### src/rtl/adder_pkg.sv
`default_nettype none
// ============================================================================
// Package     : adder_pkg
// Description : Shared types and helpers for the digit-serial adder.
//               State encoding, digit count and digit-counter width.
// Revision    : 1.0 - initial release
// ============================================================================
package adder_pkg;

    typedef enum logic [1:0] {
        IDLE = 2'd0,
        RUN  = 2'd1,
        DONE = 2'd2
    } state_t;

    // Number of digits processed per operation.
    function automatic int calc_ndig(input int width, input int digit);
        return width / digit;
    endfunction

    // One spare bit so the counter never wraps when NDIG is a power of two.
    function automatic int calc_cnt_w(input int width, input int digit);
        return $clog2(width / digit) + 1;
    endfunction

endpackage : adder_pkg
`default_nettype wire

### src/rtl/digit_adder.sv
`default_nettype none
// ============================================================================
// Module      : digit_adder
// Description : Combinational DIGIT-bit ripple-carry adder built from 1-bit
//               full-adder cells.
// Revision    : 1.0 - initial release
// Ports       : i_a, i_b   DIGIT-bit addends
//               i_cin      carry into bit 0
//               o_sum      DIGIT-bit sum
//               o_cout     carry out of the top bit
//               o_c_top    carry into the top bit (signed-overflow detection)
// ============================================================================
module digit_adder #(
    parameter int DIGIT = 8
) (
    input  logic [DIGIT-1:0] i_a,
    input  logic [DIGIT-1:0] i_b,
    input  logic             i_cin,
    output logic [DIGIT-1:0] o_sum,
    output logic             o_cout,
    output logic             o_c_top
);

    logic [DIGIT:0] w_c;

    assign w_c[0] = i_cin;

    for (genvar gi = 0; gi < DIGIT; gi++) begin : g_fa
        assign o_sum[gi]   = i_a[gi] ^ i_b[gi] ^ w_c[gi];
        assign w_c[gi + 1] = (i_a[gi] & i_b[gi]) | (w_c[gi] & (i_a[gi] ^ i_b[gi]));
    end

    assign o_cout  = w_c[DIGIT];
    assign o_c_top = w_c[DIGIT-1];

endmodule : digit_adder
`default_nettype wire

### src/rtl/serial_adder.sv
`default_nettype none
// ============================================================================
// Module      : serial_adder
// Description : Multi-cycle digit-serial adder. Adds two WIDTH-bit operands
//               plus carry-in, DIGIT bits per cycle, with a registered carry
//               between digits. Valid/ready handshake on input and output.
//               Optional feature macro: SERIAL_ADD_SUB_EN (adds 'sub' port,
//               sub=1 computes a + ~b + 1 with cin ignored).
// Revision    : 1.0 - initial release
// Ports       : clk, rst             clock, synchronous active-high reset
//               in_valid/in_ready    operand handshake (ready only in IDLE)
//               a, b, cin            operands and carry-in
//               sub                  subtract select (SERIAL_ADD_SUB_EN only)
//               out_valid/out_ready  result handshake
//               sum, cout, ovf       result, carry-out, signed overflow
//               busy                 operation in progress (state != IDLE)
// ============================================================================
module serial_adder
    import adder_pkg::*;
#(
    parameter int WIDTH = 32,
    parameter int DIGIT = 8
) (
    input  logic             clk,
    input  logic             rst,
    input  logic             in_valid,
    output logic             in_ready,
    input  logic [WIDTH-1:0] a,
    input  logic [WIDTH-1:0] b,
    input  logic             cin,
`ifdef SERIAL_ADD_SUB_EN
    input  logic             sub,
`endif
    output logic             out_valid,
    input  logic             out_ready,
    output logic [WIDTH-1:0] sum,
    output logic             cout,
    output logic             ovf,
    output logic             busy
);

    localparam int c_ndig  = calc_ndig(WIDTH, DIGIT);
    localparam int c_cnt_w = calc_cnt_w(WIDTH, DIGIT);

    state_t             r_state;
    state_t             w_state_next;
    logic [c_cnt_w-1:0] r_cnt;
    logic [WIDTH-1:0]   r_a;
    logic [WIDTH-1:0]   r_b;
    logic [WIDTH-1:0]   r_sum;
    logic               r_carry;
    logic               r_cout;
    logic               r_ovf;

    logic [WIDTH-1:0]   w_b_in;
    logic               w_cin_in;
    logic [WIDTH-1:0]   w_a_shift;
    logic [WIDTH-1:0]   w_b_shift;
    logic [WIDTH-1:0]   w_sum_shift;
    logic [DIGIT-1:0]   w_dsum;
    logic               w_dcout;
    logic               w_dctop;
    logic               w_last;

    // Subtraction is folded in at accept time: invert B and force carry-in,
    // so the serial datapath is always a plain adder.
`ifdef SERIAL_ADD_SUB_EN
    assign w_b_in   = sub ? ~b : b;
    assign w_cin_in = sub ? 1'b1 : cin;
`else
    assign w_b_in   = b;
    assign w_cin_in = cin;
`endif

    assign w_last = (r_cnt == c_cnt_w'(c_ndig - 1));

    // The low digit of the operand registers is always the digit in flight;
    // the result shifts in from the top so digit 0 lands at the bottom
    // after NDIG shifts.
    digit_adder #(.DIGIT(DIGIT)) u_digit (
        .i_a     (r_a[DIGIT-1:0]),
        .i_b     (r_b[DIGIT-1:0]),
        .i_cin   (r_carry),
        .o_sum   (w_dsum),
        .o_cout  (w_dcout),
        .o_c_top (w_dctop)
    );

    if (DIGIT < WIDTH) begin : g_shift
        assign w_a_shift   = {{DIGIT{1'b0}}, r_a[WIDTH-1:DIGIT]};
        assign w_b_shift   = {{DIGIT{1'b0}}, r_b[WIDTH-1:DIGIT]};
        assign w_sum_shift = {w_dsum, r_sum[WIDTH-1:DIGIT]};
    end else begin : g_noshift
        assign w_a_shift   = '0;
        assign w_b_shift   = '0;
        assign w_sum_shift = w_dsum;
    end

    // State register
    always_ff @(posedge clk) begin
        if (rst) begin
            r_state <= IDLE;
        end else begin
            r_state <= w_state_next;
        end
    end

    // Next-state logic
    always_comb begin
        w_state_next = r_state;
        case (r_state)
            IDLE:    if (in_valid)  w_state_next = RUN;
            RUN:     if (w_last)    w_state_next = DONE;
            DONE:    if (out_ready) w_state_next = IDLE;
            default:                w_state_next = IDLE;
        endcase
    end

    // Datapath: operand/result shift registers, carry flop, digit counter
    always_ff @(posedge clk) begin
        if (rst) begin
            r_cnt   <= '0;
            r_a     <= '0;
            r_b     <= '0;
            r_sum   <= '0;
            r_carry <= 1'b0;
            r_cout  <= 1'b0;
            r_ovf   <= 1'b0;
        end else begin
            case (r_state)
                IDLE: begin
                    if (in_valid) begin
                        r_a     <= a;
                        r_b     <= w_b_in;
                        r_carry <= w_cin_in;
                        r_cnt   <= '0;
                    end
                end
                RUN: begin
                    r_a     <= w_a_shift;
                    r_b     <= w_b_shift;
                    r_sum   <= w_sum_shift;
                    r_carry <= w_dcout;
                    r_cnt   <= r_cnt + c_cnt_w'(1);
                    if (w_last) begin
                        r_cout <= w_dcout;
                        r_ovf  <= w_dcout ^ w_dctop;
                    end
                end
                default: begin
                end
            endcase
        end
    end

    assign in_ready  = (r_state == IDLE);
    assign out_valid = (r_state == DONE);
    assign busy      = (r_state != IDLE);
    assign sum       = r_sum;
    assign cout      = r_cout;
    assign ovf       = r_ovf;

endmodule : serial_adder
`default_nettype wire

### config.mk
export PLATFORM = ihp-sg13g2
export DESIGN_NAME = serial_adder
export DESIGN_NICKNAME = d
export VERILOG_FILES = /design/src/rtl/adder_pkg.sv /design/src/rtl/digit_adder.sv /design/src/rtl/serial_adder.sv
export SDC_FILE = /design/constraint.sdc
export NUM_CORES = 1
export LEC_CHECK = 0
export BUFFER_PORTS_ARGS = -buffer_cell sg13g2_buf_2
export CAP_MARGIN = 10
export CORE_UTILIZATION = 60
export CTS_CLUSTER_DIAMETER = 120
export DETAILED_ROUTE_END_ITERATION = 10
export GPL_TIMING_DRIVEN = 0
export PLACE_DENSITY = 0.95
export SKIP_LAST_GASP = 1
export SYNTH_ARGS = -nofsm -noshare
export SYNTH_HDL_FRONTEND = slang
export SYNTH_HIERARCHICAL = 1
export SYNTH_SLANG_ARGS = --single-unit
### constraint.sdc
create_clock -name clk -period 1.75 [get_ports clk]
set_input_delay 0.2625 -clock clk [delete_from_list [all_inputs] [get_ports clk]]
set_output_delay 0.2625 -clock clk [all_outputs]
set_load 0.05 [all_outputs]
==> metrics.txt, run 1 <==
status finished, violations left; failing checks max-fanout violations; worst ir drop on vdd 8.96 mV; sequential cell area fraction in the yosys report 53.0%; DIE AREA 0.0261 sq mm; Pins Over Slew Limit 0; Clock Skew 8.89 ps; CP arrival 1750 ps; post-placement cell count a little over 800; Post-Syn Area per Cell 17.1 sq um; maxcap violations 0; NumNets Final around 900; Metal4 Track Usage GR 1.11%; CTS Buf Count 17; period utilization 89.9%; number of diodes 0; Starting Density 61.0%; Synthesis Warnings 4; routed length per placed instance about 28 um; initial antenna violation count 0; routed wl Metal4 ~2300 um; Final Instance Count excl. Fillers 835; Synth Flop Type dfrbpq_1; fmax ~640 MHz; critical path type flip-flop to flip-flop; Critical Path End Type flip-flop; clk buf depth 2; Hold WS 104 ps; first-pass GRT wire length 36000 um; Die H 162 um; Distinct cells, synth 32; Worst Path Buf+Inv 4; Hold EP r_a[15]; DR WL Metal3 8930 um; Post-CTS Setup Repair Bufs 0; Final Hold Vio Count 0; largest net degree at the start of global routing 17; Metal3 Resource Use GR 16.5%; FF+latch count, synth 104; Routed Metal2 length between 10000 and 15000 um; Global Route Usage Sum about an eighth; H-tree depth 4; Synth Cell Area 0.00961 sq mm; critical-path cell list nand2b_2 > buf_8 > buf_1 > buf_2 > buf_1 > nand2_1 > a221oi_1; DR vias/cell 6.23; r2r worst-path depth 7; Tap Count 0; slowest CP cell dfrbpq_1; Fin Setup TNS 0 ps; WP data required 1930 ps; CTS tree built; TritonCTS Sinks roughly 100; RR Startpoint r_state[1]; vias in the first global route 5032; Pre-antenna DRT Iters 5; Worst Hold Depth 3; DR iter-0 viols 523; via count 5202; r2r setup slk 180 ps; post-DP HPWL 18000 um; max-fanout violation count 1; P per Cell Area 454 mW/mm^2; DRC 0; RSZ-0062 raised after global routing false; crit path launch type flip-flop; row count 33; ANT nets after route 0; Core Area 0.0157 sq mm; grt ovf 0; worst-margin pin slew 285 ps; worst min-delay path class input pin to flip-flop; Rel. slew slack 88.6%; busiest grt layer Metal2; Mapped Cells approximately 560; r2r endpoint r_a[22]; Leak 325 nW; final WL 23600 um; CP delay by family, top buffers and inverters; most used cell, CP buf_1; CTS clock-pin slew for the worst setup and hold paths ~40 ps; setup violators final 0; GRT Metal2 Usage 34.1%; PortBufs ~100; CP Max Fanout 8; crit-path max cell delay 270 ps; num ports 106; gpl congestion 0.548; crit path time final 1570 ps; worst skew pair latency 340 ps; CTS Root Cell buf_4; synthesis-to-layout area growth 25.3%; layout cell share with drive strength beyond 1 20.7%; die width 162 um; min-delay src a[15]
==> cells by family (layout without fill, tap and decap cells) <==
group / Yosys count / after routing / synth area share, %
muxes: 1 / 1 / 0.189
buffers and inverters: 97 / 268 / 10.7
and+or+nand+nor: 175 / 175 / 14.1
xor gates and xnor gates: 17 / 17 / 2.57
DFF: 104 / 104 / 53.0
other: 1 / 104 / 0.0755
AOI/OAI and AO/OA: 166 / 166 / 19.4
==> metrics by stage <==
stage / cell area (sq um) / setup slack, ps / power (mW) / util [%]
after floorplan: 10400 / 582 / 3.92 / -
after global placement: 11300 / 439 / 4.08 / 71.8
after detailed placement: 11600 / 175 / 4.16 / 73.7
after CTS: 12000 / 150 / 5.45 / 76.4
after global routing: 12000 / 20.0 / 5.63 / 76.5
final: 12000 / 177 / 5.47 / 76.5
==> state kept, by name, indices dropped and copies added, names as in the netlist <==
register  count
r_a          32
r_b          32
sum          32
r_cnt         3
r_state       2
cout          1
ovf           1
r_carry       1
==> cells in the mapped netlist (all sizes together), types with 3 or more instances <==
| cell type | instances | area share [%] |
|---|---|---|
| or2 | 3 | 0.30 |
| nand2b | 5 | 0.53 |
| nor3 | 6 | 0.72 |
| inv | 52 | 3.0 |
| buf | 45 | 7.7 |
| o21ai | 7 | 0.66 |
| nor2 | 33 | 2.6 |
| a22oi | 19 | 2.1 |
| xnor2 | 14 | 2.1 |
| and2 | 5 | 0.47 |
| xor2 | 3 | 0.45 |
| dfrbpq | 104 | 53 |
| a21oi | 89 | 8.9 |
| a221oi | 49 | 7.4 |
| nor2b | 3 | 0.32 |
| nand2 | 117 | 8.8 |
==> worst max-delay path by stage <==
stage,from,endpoint,cells past startpoint
floorplan,r_a[4],ovf,9
global placement,r_b[3],ovf,9
detailed placement,in_valid,r_a[4],8
CTS,r_state[0],r_b[11],7
global route,r_state[1],r_a[22],7
finish,r_state[1],r_a[22],7
==> layout make-up <==
| type | count | area (sq um) |
|---|---|---|
| clock inverters | 8 | 43.5 |
| plain buffers | 45 | 742 |
| multi-input cells | 359 | 3480 |
| inverters | 52 | 288 |
| flip-flops and latches | 104 | 5090 |
| clock buffers | 17 | 392 |
| tie cells | 104 | 755 |
| repair buffers | 146 | 1250 |
| fillers | 606 | 3700 |
==> cell usage in the layout (no fill, tap or decap), drive strengths merged <==
master,Yosys,final
nor2,33,33
dfrbpq,104,104
a21o,2,2
xnor2,14,14
inv,52,60
nand3,2,2
or2,3,3
nand2,117,117
a22oi,19,19
mux2,1,1
xor2,3,3
nor2b,3,3
buf,45,208
a221oi,49,49
nor3,6,6
nand3b,1,1
and2,5,5
o21ai,7,7
a21oi,89,89
nand2b,5,5
tiehi,1,104
==> report_power, final <==
| part | switching, mW | internal [mW] |
|---|---|---|
| logic | 0.411 | 0.285 |
| clock network | 0.601 | 0.705 |
| registers | 0.0789 | 3.39 |
==> tightest hold or removal path: cells and delay by family <==
family	cells	cell delay [ps]
buffers and inverters	1	60
AOI/OAI and AO/OA	1	60
and+or+nand+nor	1	40
==> routing by layer <==
| metal | part of all wire, % | up-vias |
|---|---|---|
| Metal5 | 0.37 | - |
| Metal4 | 9.7 | 15 |
| Metal3 | 38 | 389 |
| Metal2 | 52 | 2351 |
| Metal1 | - | 2447 |
==> what timing repair did <==
| action | CTS | global route |
|---|---|---|
| resized for setup | 0 | 1 |
| hold buffers | 0 | 0 |
| setup endpoints to repair | 0 | 1 |
Power figures use the tool's default switching activity.
==> run 2: changes to the inputs <==
==> constraint.sdc (replaced) <==
create_clock -name clk -period 2 [get_ports clk]
set_input_delay 0.3 -clock clk [delete_from_list [all_inputs] [get_ports clk]]
set_output_delay 0.3 -clock clk [all_outputs]
set_load 0.05 [all_outputs]
==> run 2 against run 1 <==
Effect of this change: highest routed layer unchanged; the run still ends with max-fanout violations unresolved; combinational power down 13%; first-iteration DRC count fell by 1.7%; critical path type unchanged; via count decreased by 0.12%; utilization is essentially flat.
==> metrics.txt, run 2 (same netlist as run 1, synthesis figures left out) <==
status finished, violations left (unchanged); failing checks max-fanout violations (unchanged); clk buf depth 2 (unchanged); CTS Hold Bufs 0 (unchanged); RR Startpoint r_state[0] (was r_state[1]); min-delay src a[15] (unchanged); Routed Metal2 length 12200 um (was 12300 um); period utilization 81.4% (was 89.9%); post-DP HPWL 18000 um (unchanged); setup violators final 0 (unchanged); fmax 615 MHz (was 636 MHz); Tot Pwr 4.79 mW (was 5.47 mW); worst ir drop on vdd 7.84 mV (was 8.96 mV); TritonCTS Sinks 104 (unchanged); CP arrival 1800 ps (was 1750 ps); Tap Count 0 (unchanged); critical path type flip-flop to flip-flop (unchanged); Pre-antenna DRT Iters 5 (unchanged); NumNets Final 898 (unchanged); Final Hold Vio Count 0 (unchanged); Rel. slew slack 88.2% (was 88.6%); ANT nets after route 0 (unchanged); DRC 0 (unchanged); synthesis-to-layout area growth 25.3% (about the same); Hold WS 141 ps (was 104 ps); Fin Setup TNS 0 ps (unchanged); P per Cell Area 397 mW/mm^2 (was 454 mW/mm^2); worst-margin pin slew 296 ps (was 285 ps); fill count 606 (unchanged); Critical Path Start r_state[0] (was r_state[1]); gpl congestion 0.548 (unchanged); first-pass GRT wire length 36000 um (unchanged); Starting Density 61.0% (unchanged); Clock Skew 8.90 ps (was 8.89 ps); CTS Buf Count 17 (unchanged); crit path launch type flip-flop (unchanged); largest net degree at the start of global routing 17 (unchanged); vias in the first global route 5032 (unchanged); Core Area 0.0157 sq mm (unchanged); post-placement cell count 809 (unchanged); Pins Over Slew Limit 0 (unchanged); crit path time final 1630 ps (was 1570 ps); maxcap violations 0 (unchanged); Final Instance Count excl. Fillers 835 (unchanged); top sig layer Metal5 (unchanged); H-tree depth 4 (unchanged); WP data required 2180 ps (was 1930 ps); worst skew pair latency 340 ps (about the same); Global Route Usage Sum 12.4% (unchanged); DIE AREA 0.0261 sq mm (unchanged); initial antenna violation count 0 (unchanged); worst min-delay path class input pin to flip-flop (unchanged); num ports 106 (unchanged); layout cell share with drive strength beyond 1 20.6% (was 20.7%); DR vias/cell 6.22 (was 6.23); PostCTS Resize Cnt 0 (unchanged); Cell Area, Placed 0.0116 sq mm (unchanged); routed length per placed instance 28.2 um (about the same); routed wl Metal4 2320 um (was 2280 um); Critical Path End Type flip-flop (unchanged); grt ovf 0 (unchanged); CTS Root Cell buf_4 (unchanged); RSZ-0062 raised after global routing false (unchanged); PortBufs 104 (unchanged); row count 33 (unchanged); max-fanout violation count 1 (unchanged); commonest non-fill, non-tap cells in the layout 117 x nand2_1, 116 x buf_2, 104 x dfrbpq_1, 104 x tiehi, 80 x a21oi_1 (was 117 x buf_2, 117 x nand2_1, 104 x dfrbpq_1, 104 x tiehi, 80 x a21oi_1); DR iter-0 viols 514 (was 523); die width 162 um (unchanged); Leak 325 nW (about the same); DR WL Metal3 9010 um (was 8930 um); via count 5196 (was 5202); Die H 162 um (unchanged); leading cell type in the layout, fill and taps excluded nand2_1; CP Max Fanout 8 (unchanged); fin area 0.0120 sq mm (about the same); Post-CTS Setup Repair Bufs 0 (unchanged); CTS tree built (unchanged); CTS clock-pin slew for the worst setup and hold paths 40 ps (about the same); number of diodes 0 (unchanged); final WL 23600 um (about the same); Reg area 0.00509 sq mm (unchanged); multi-input logic area 0.00348 sq mm (unchanged)
run 2: critical path, stage by stage, from the launching register on:
cell      delay (ps)
dfrbpq_1         260
nor2b_2          160
buf_8             90
buf_1            250
buf_8            150
buf_1            180
a21oi_1          160
a221oi_1         210
run 2: power by group:
part / switching, mW / total (mW) / internal [mW]
sequential: 0.0687 / 3.03 / 2.96
clock: 0.526 / 1.14 / 0.617
combinational: 0.360 / 0.609 / 0.250
run 2: path summary, 6_finish.rpt:
check | endpoint | slack (ps) | cells after the start
worst min register to register | sum[3] | 310 | 2
worst max register to register | r_b[11] | 370 | 7
worst min-delay path | r_a[15] | 140 | 3
worst max-delay path | r_b[11] | 370 | 7
run 2: routing by layer:
metal   vias to the layer above  global-route usage [%]
Metal3                      383                    16.5
Metal1                     2448                       -
Metal5                        -                       0
Metal4                        6                    1.11
Metal2                     2359                    34.1
run 2: final cells by class:
| class | count | share of cell area [%] |
|---|---|---|
| tie cells | 104 | 6.27 |
| clock inverters | 8 | 0.362 |
| clock buffers | 17 | 3.25 |
| flip-flops and latches | 104 | 42.3 |
| repair buffers | 146 | 10.4 |
| multi-input cells | 359 | 28.9 |
| inverters | 52 | 2.40 |
| plain buffers | 45 | 6.16 |
run 2: stage by stage:
stage	worst slack [ps]	util [%]
after detailed placement	387	73.7
after global placement	689	71.8
after global routing	233	76.5
final	373	76.5
after CTS	400	76.4
after floorplan	832	-
==> run 3: changes to the inputs <==
--- a/config.mk
+++ b/config.mk
@@ -5,13 +5,14 @@
 export SDC_FILE = /design/constraint.sdc
 export NUM_CORES = 1
 export LEC_CHECK = 0
+export ABC_AREA = 1
 export BUFFER_PORTS_ARGS = -buffer_cell sg13g2_buf_2
 export CAP_MARGIN = 10
-export CORE_UTILIZATION = 60
+export CORE_UTILIZATION = 57
 export CTS_CLUSTER_DIAMETER = 120
 export DETAILED_ROUTE_END_ITERATION = 10
 export GPL_TIMING_DRIVEN = 0
-export PLACE_DENSITY = 0.95
+export PLACE_DENSITY = 0.92
 export SKIP_LAST_GASP = 1
 export SYNTH_ARGS = -nofsm -noshare
 export SYNTH_HDL_FRONTEND = slang
==> constraint.sdc (replaced) <==
create_clock -name clk -period 1.6 [get_ports clk]
set_input_delay 0.24 -clock clk [delete_from_list [all_inputs] [get_ports clk]]
set_output_delay 0.24 -clock clk [all_outputs]
set_load 0.05 [all_outputs]
==> run 3 against run 2 <==
Effect of this change: the run still ends with max-fanout violations unresolved; combinational power rose by 77%; cell area is 10% higher; power is 32% higher; sequential power grew 27%; global-route usage decreased by 2.4 points; sequential share of layout area fell by 3.9 points; first-iteration DRC count fell by 48%.
==> metrics.txt, run 3 <==
status finished, violations left (unchanged); failing checks max-fanout violations (unchanged); critical path type flip-flop to flip-flop (unchanged); Pre-antenna DRT Iters 4 (was 5); Rel. slew slack 87.9% (was 88.2%); Synth Cell Area 0.0108 sq mm (was 0.00961 sq mm); DIE AREA 0.0298 sq mm (was 0.0261 sq mm); max-fanout violation count 1 (unchanged); RR Startpoint r_a[0] (was r_state[0]); leading cell type in the layout, fill and taps excluded buf_2 (was nand2_1); Clock Skew 5.30 ps (was 8.90 ps); worst-margin pin slew 303 ps (was 296 ps); Flop pwr share 60.8% (was 63.4%); H-tree depth 4 (unchanged); Routed Metal2 length 11900 um (was 12200 um); Logic pwr share 17.0% (was 12.7%); Core Area 0.0187 sq mm (was 0.0157 sq mm); worst ir drop on vdd 5.89 mV (was 7.84 mV); Mapped Cells 612 (was 561); routed wl Metal4 704 um (was 2320 um); crit path launch type flip-flop (unchanged); Leak 435 nW (was 325 nW); post-DP HPWL 17600 um (was 18000 um); DR iter-0 viols 267 (was 514); Yosys top cell area share 47.2% (was 53.0%); grt ovf 0 (unchanged); Pins Over Slew Limit 0 (unchanged); fmax 662 MHz (was 615 MHz); CTS clock-pin slew for the worst setup and hold paths 40 ps (about the same); fill count 870 (was 606); Critical Path End Type flip-flop (unchanged); Fin Setup TNS 0 ps (unchanged); CTS tree built (unchanged); switching power 1.33 mW (was 0.955 mW); Clock power frac 22.2% (was 23.9%); ANT nets after route 0 (unchanged); area leader, netlist dfrbpq_1 (unchanged); routed length per placed instance 23.8 um (was 28.2 um); Die H 173 um (was 162 um); Starting Density 57.8% (was 61.0%); row count 36 (was 33); r2r setup slk 90 ps (was 370 ps); sequential cell area fraction in the yosys report 47.2% (was 53.0%); first-pass GRT wire length 32900 um (was 36000 um); CTS Buf Count 17 (unchanged); layout cell share with drive strength beyond 1 36.9% (was 20.6%); DR WL Metal3 8580 um (was 9010 um); largest net degree at the start of global routing 17 (unchanged); period utilization 94.4% (was 81.4%); final core occ 71.1% (was 76.5%); P per Cell Area 477 mW/mm^2 (was 397 mW/mm^2); initial antenna violation count 0 (unchanged); worst min-delay path class input pin to flip-flop (unchanged); post-placement cell count 863 (was 809); TritonCTS Sinks 104 (unchanged); Final Instance Count excl. Fillers 890 (was 835); CTS Root Cell buf_4 (unchanged); synthesis-to-layout area growth 23.0% (was 25.3%); Global Route Usage Sum 9.94% (was 12.4%); NumNets Final 953 (was 898); gpl congestion 0.533 (was 0.548); crit path time final 1510 ps (was 1630 ps); min-delay src b[28] (was a[15]); Post-Syn Area per Cell 17.6 sq um (was 17.1 sq um); num ports 106 (unchanged); PortBufs 105 (was 104); DRC 0 (unchanged); final WL 21200 um (was 23600 um); clk buf depth 2 (unchanged); FF+latch count, synth 104 (unchanged); die width 173 um (was 162 um); most frequent cell after synthesis dfrbpq_1 (was nand2_1); maxcap violations 0 (unchanged); Critical Path Start r_a[0] (was r_state[0]); DR vias/cell 5.25 (was 6.22); via count 4673 (was 5196); CTS Hold Bufs 0 (unchanged); Synthesis Warnings 4 (unchanged); vias in the first global route 4780 (was 5032); Post-synth top cells 104 x dfrbpq_1, 84 x o21ai_1, 75 x nor2b_1 (was 117 x nand2_1, 104 x dfrbpq_1, 80 x a21oi_1); setup violators final 0 (unchanged); Internal Pwr Total 5.01 mW (was 3.83 mW); Distinct cells, synth 25 (was 32); Synth Flop Type dfrbpq_1 (unchanged); worst skew pair latency 340 ps (about the same); Tap Count 0 (unchanged); number of diodes 0 (unchanged); CP arrival 1730 ps (was 1800 ps); sw frac 20.9% (was 20.0%); ranking of synthesized cells by area dfrbpq_1 47%, o21ai_1 7.1%, nor3_2 6.8% (was dfrbpq_1 53%, nand2_1 8.8%, a21oi_1 7.6%); CP Max Fanout 3 (was 8); Final Hold Vio Count 0 (unchanged); commonest non-fill, non-tap cells in the layout 112 x buf_2, 104 x tiehi, 102 x dfrbpq_1 (was 117 x nand2_1, 116 x buf_2, 104 x dfrbpq_1, 104 x tiehi, 80 x a21oi_1); WP data required 1820 ps (was 2180 ps)
run 3: cell types whose count changed after synthesis, sizes merged, moves of 12 or more:
| cell | change |
|---|---|
| o21ai | +77 |
| nor2b | +98 |
| inv | -24 |
| nor3 | +44 |
| a21oi | -36 |
| nand2 | -49 |
| a221oi | -49 |
| nor2 | +24 |
| a22oi | -19 |
| xnor2 | -12 |
run 3: path summary, 6_finish.rpt:
path,endpoint,cells after the start
min,r_b[28],3
min reg2reg,r_b[25],2
max reg2reg,ovf,19
max,ovf,19
run 3: area by class of cell:
cell class,count,area [sq um],share of cell area [%]
clock inverters,8,43.5,0.328
inverters,28,169,1.27
flip-flops and latches,104,5100,38.4
clock buffers,17,392,2.95
multi-input cells,433,4550,34.3
repair buffers,150,1280,9.67
tie cells,104,755,5.68
plain buffers,46,989,7.45
run 3: metal layers:
| layer | up-vias | part of all wire, % | global-route usage [%] |
|---|---|---|---|
| Metal2 | 2041 | 56 | 26.9 |
| Metal1 | 2527 | - | - |
| Metal5 | - | 0.0094 | 0 |
| Metal4 | 2 | 3.3 | 0.261 |
| Metal3 | 103 | 40 | 14.1 |
run 3: per-stage QoR:
step	setup WS (ps)	cell area (sq um)	total power, mW	hold WS, ps
after floorplan	261	11500	4.65	269
after global placement	135	12500	4.87	282
after detailed placement	-78.9	12800	4.96	290
after CTS	6.61	13200	6.36	64.9
after global routing	-2.15	13300	6.56	47.4
final	90.1	13300	6.34	78.5
run 3: timing repair:
item,4_1_cts,5_1_grt
setup buffers,0,2
setup endpoints to repair,32,28
gates resized for setup,1,7
pin swaps,0,2
hold endpoints to repair,0,0
run 3: worst max-delay path, cell delays in order (launching register included):
cell,delay (ps)
dfrbpq_2,200
nor2_2,70
o21ai_1,100
nand2_1,60
nand2_2,70
nand2_2,40
nand2_2,60
nand2_2,40
nand2_2,60
nand2_2,40
nand2_2,60
nand2_2,40
nand2_2,80
nand2_2,50
nand2_2,70
nand2_1,50
nand2_2,70
xnor2_1,100
nand2_1,40
nor2b_1,100
run 3: cell families after synthesis:
family	share of synthesized area, %
simple gates	27.7
compound gates	12.3
flops	47.2
buf+inv	10.7
xor+xnor	2.02
other cells	0.0672
run 3: power groups by stage:
| stage | combinational [mW] | sequential, mW | clock (mW) |
|---|---|---|---|
| floorplan | 0.673 | 3.98 | 0 |
| global placement | 0.997 | 3.88 | 0 |
| detailed placement | 1.07 | 3.89 | 0 |
| CTS | 1.07 | 3.85 | 1.43 |
| global route | 1.16 | 3.87 | 1.53 |
| finish | 1.08 | 3.85 | 1.41 |
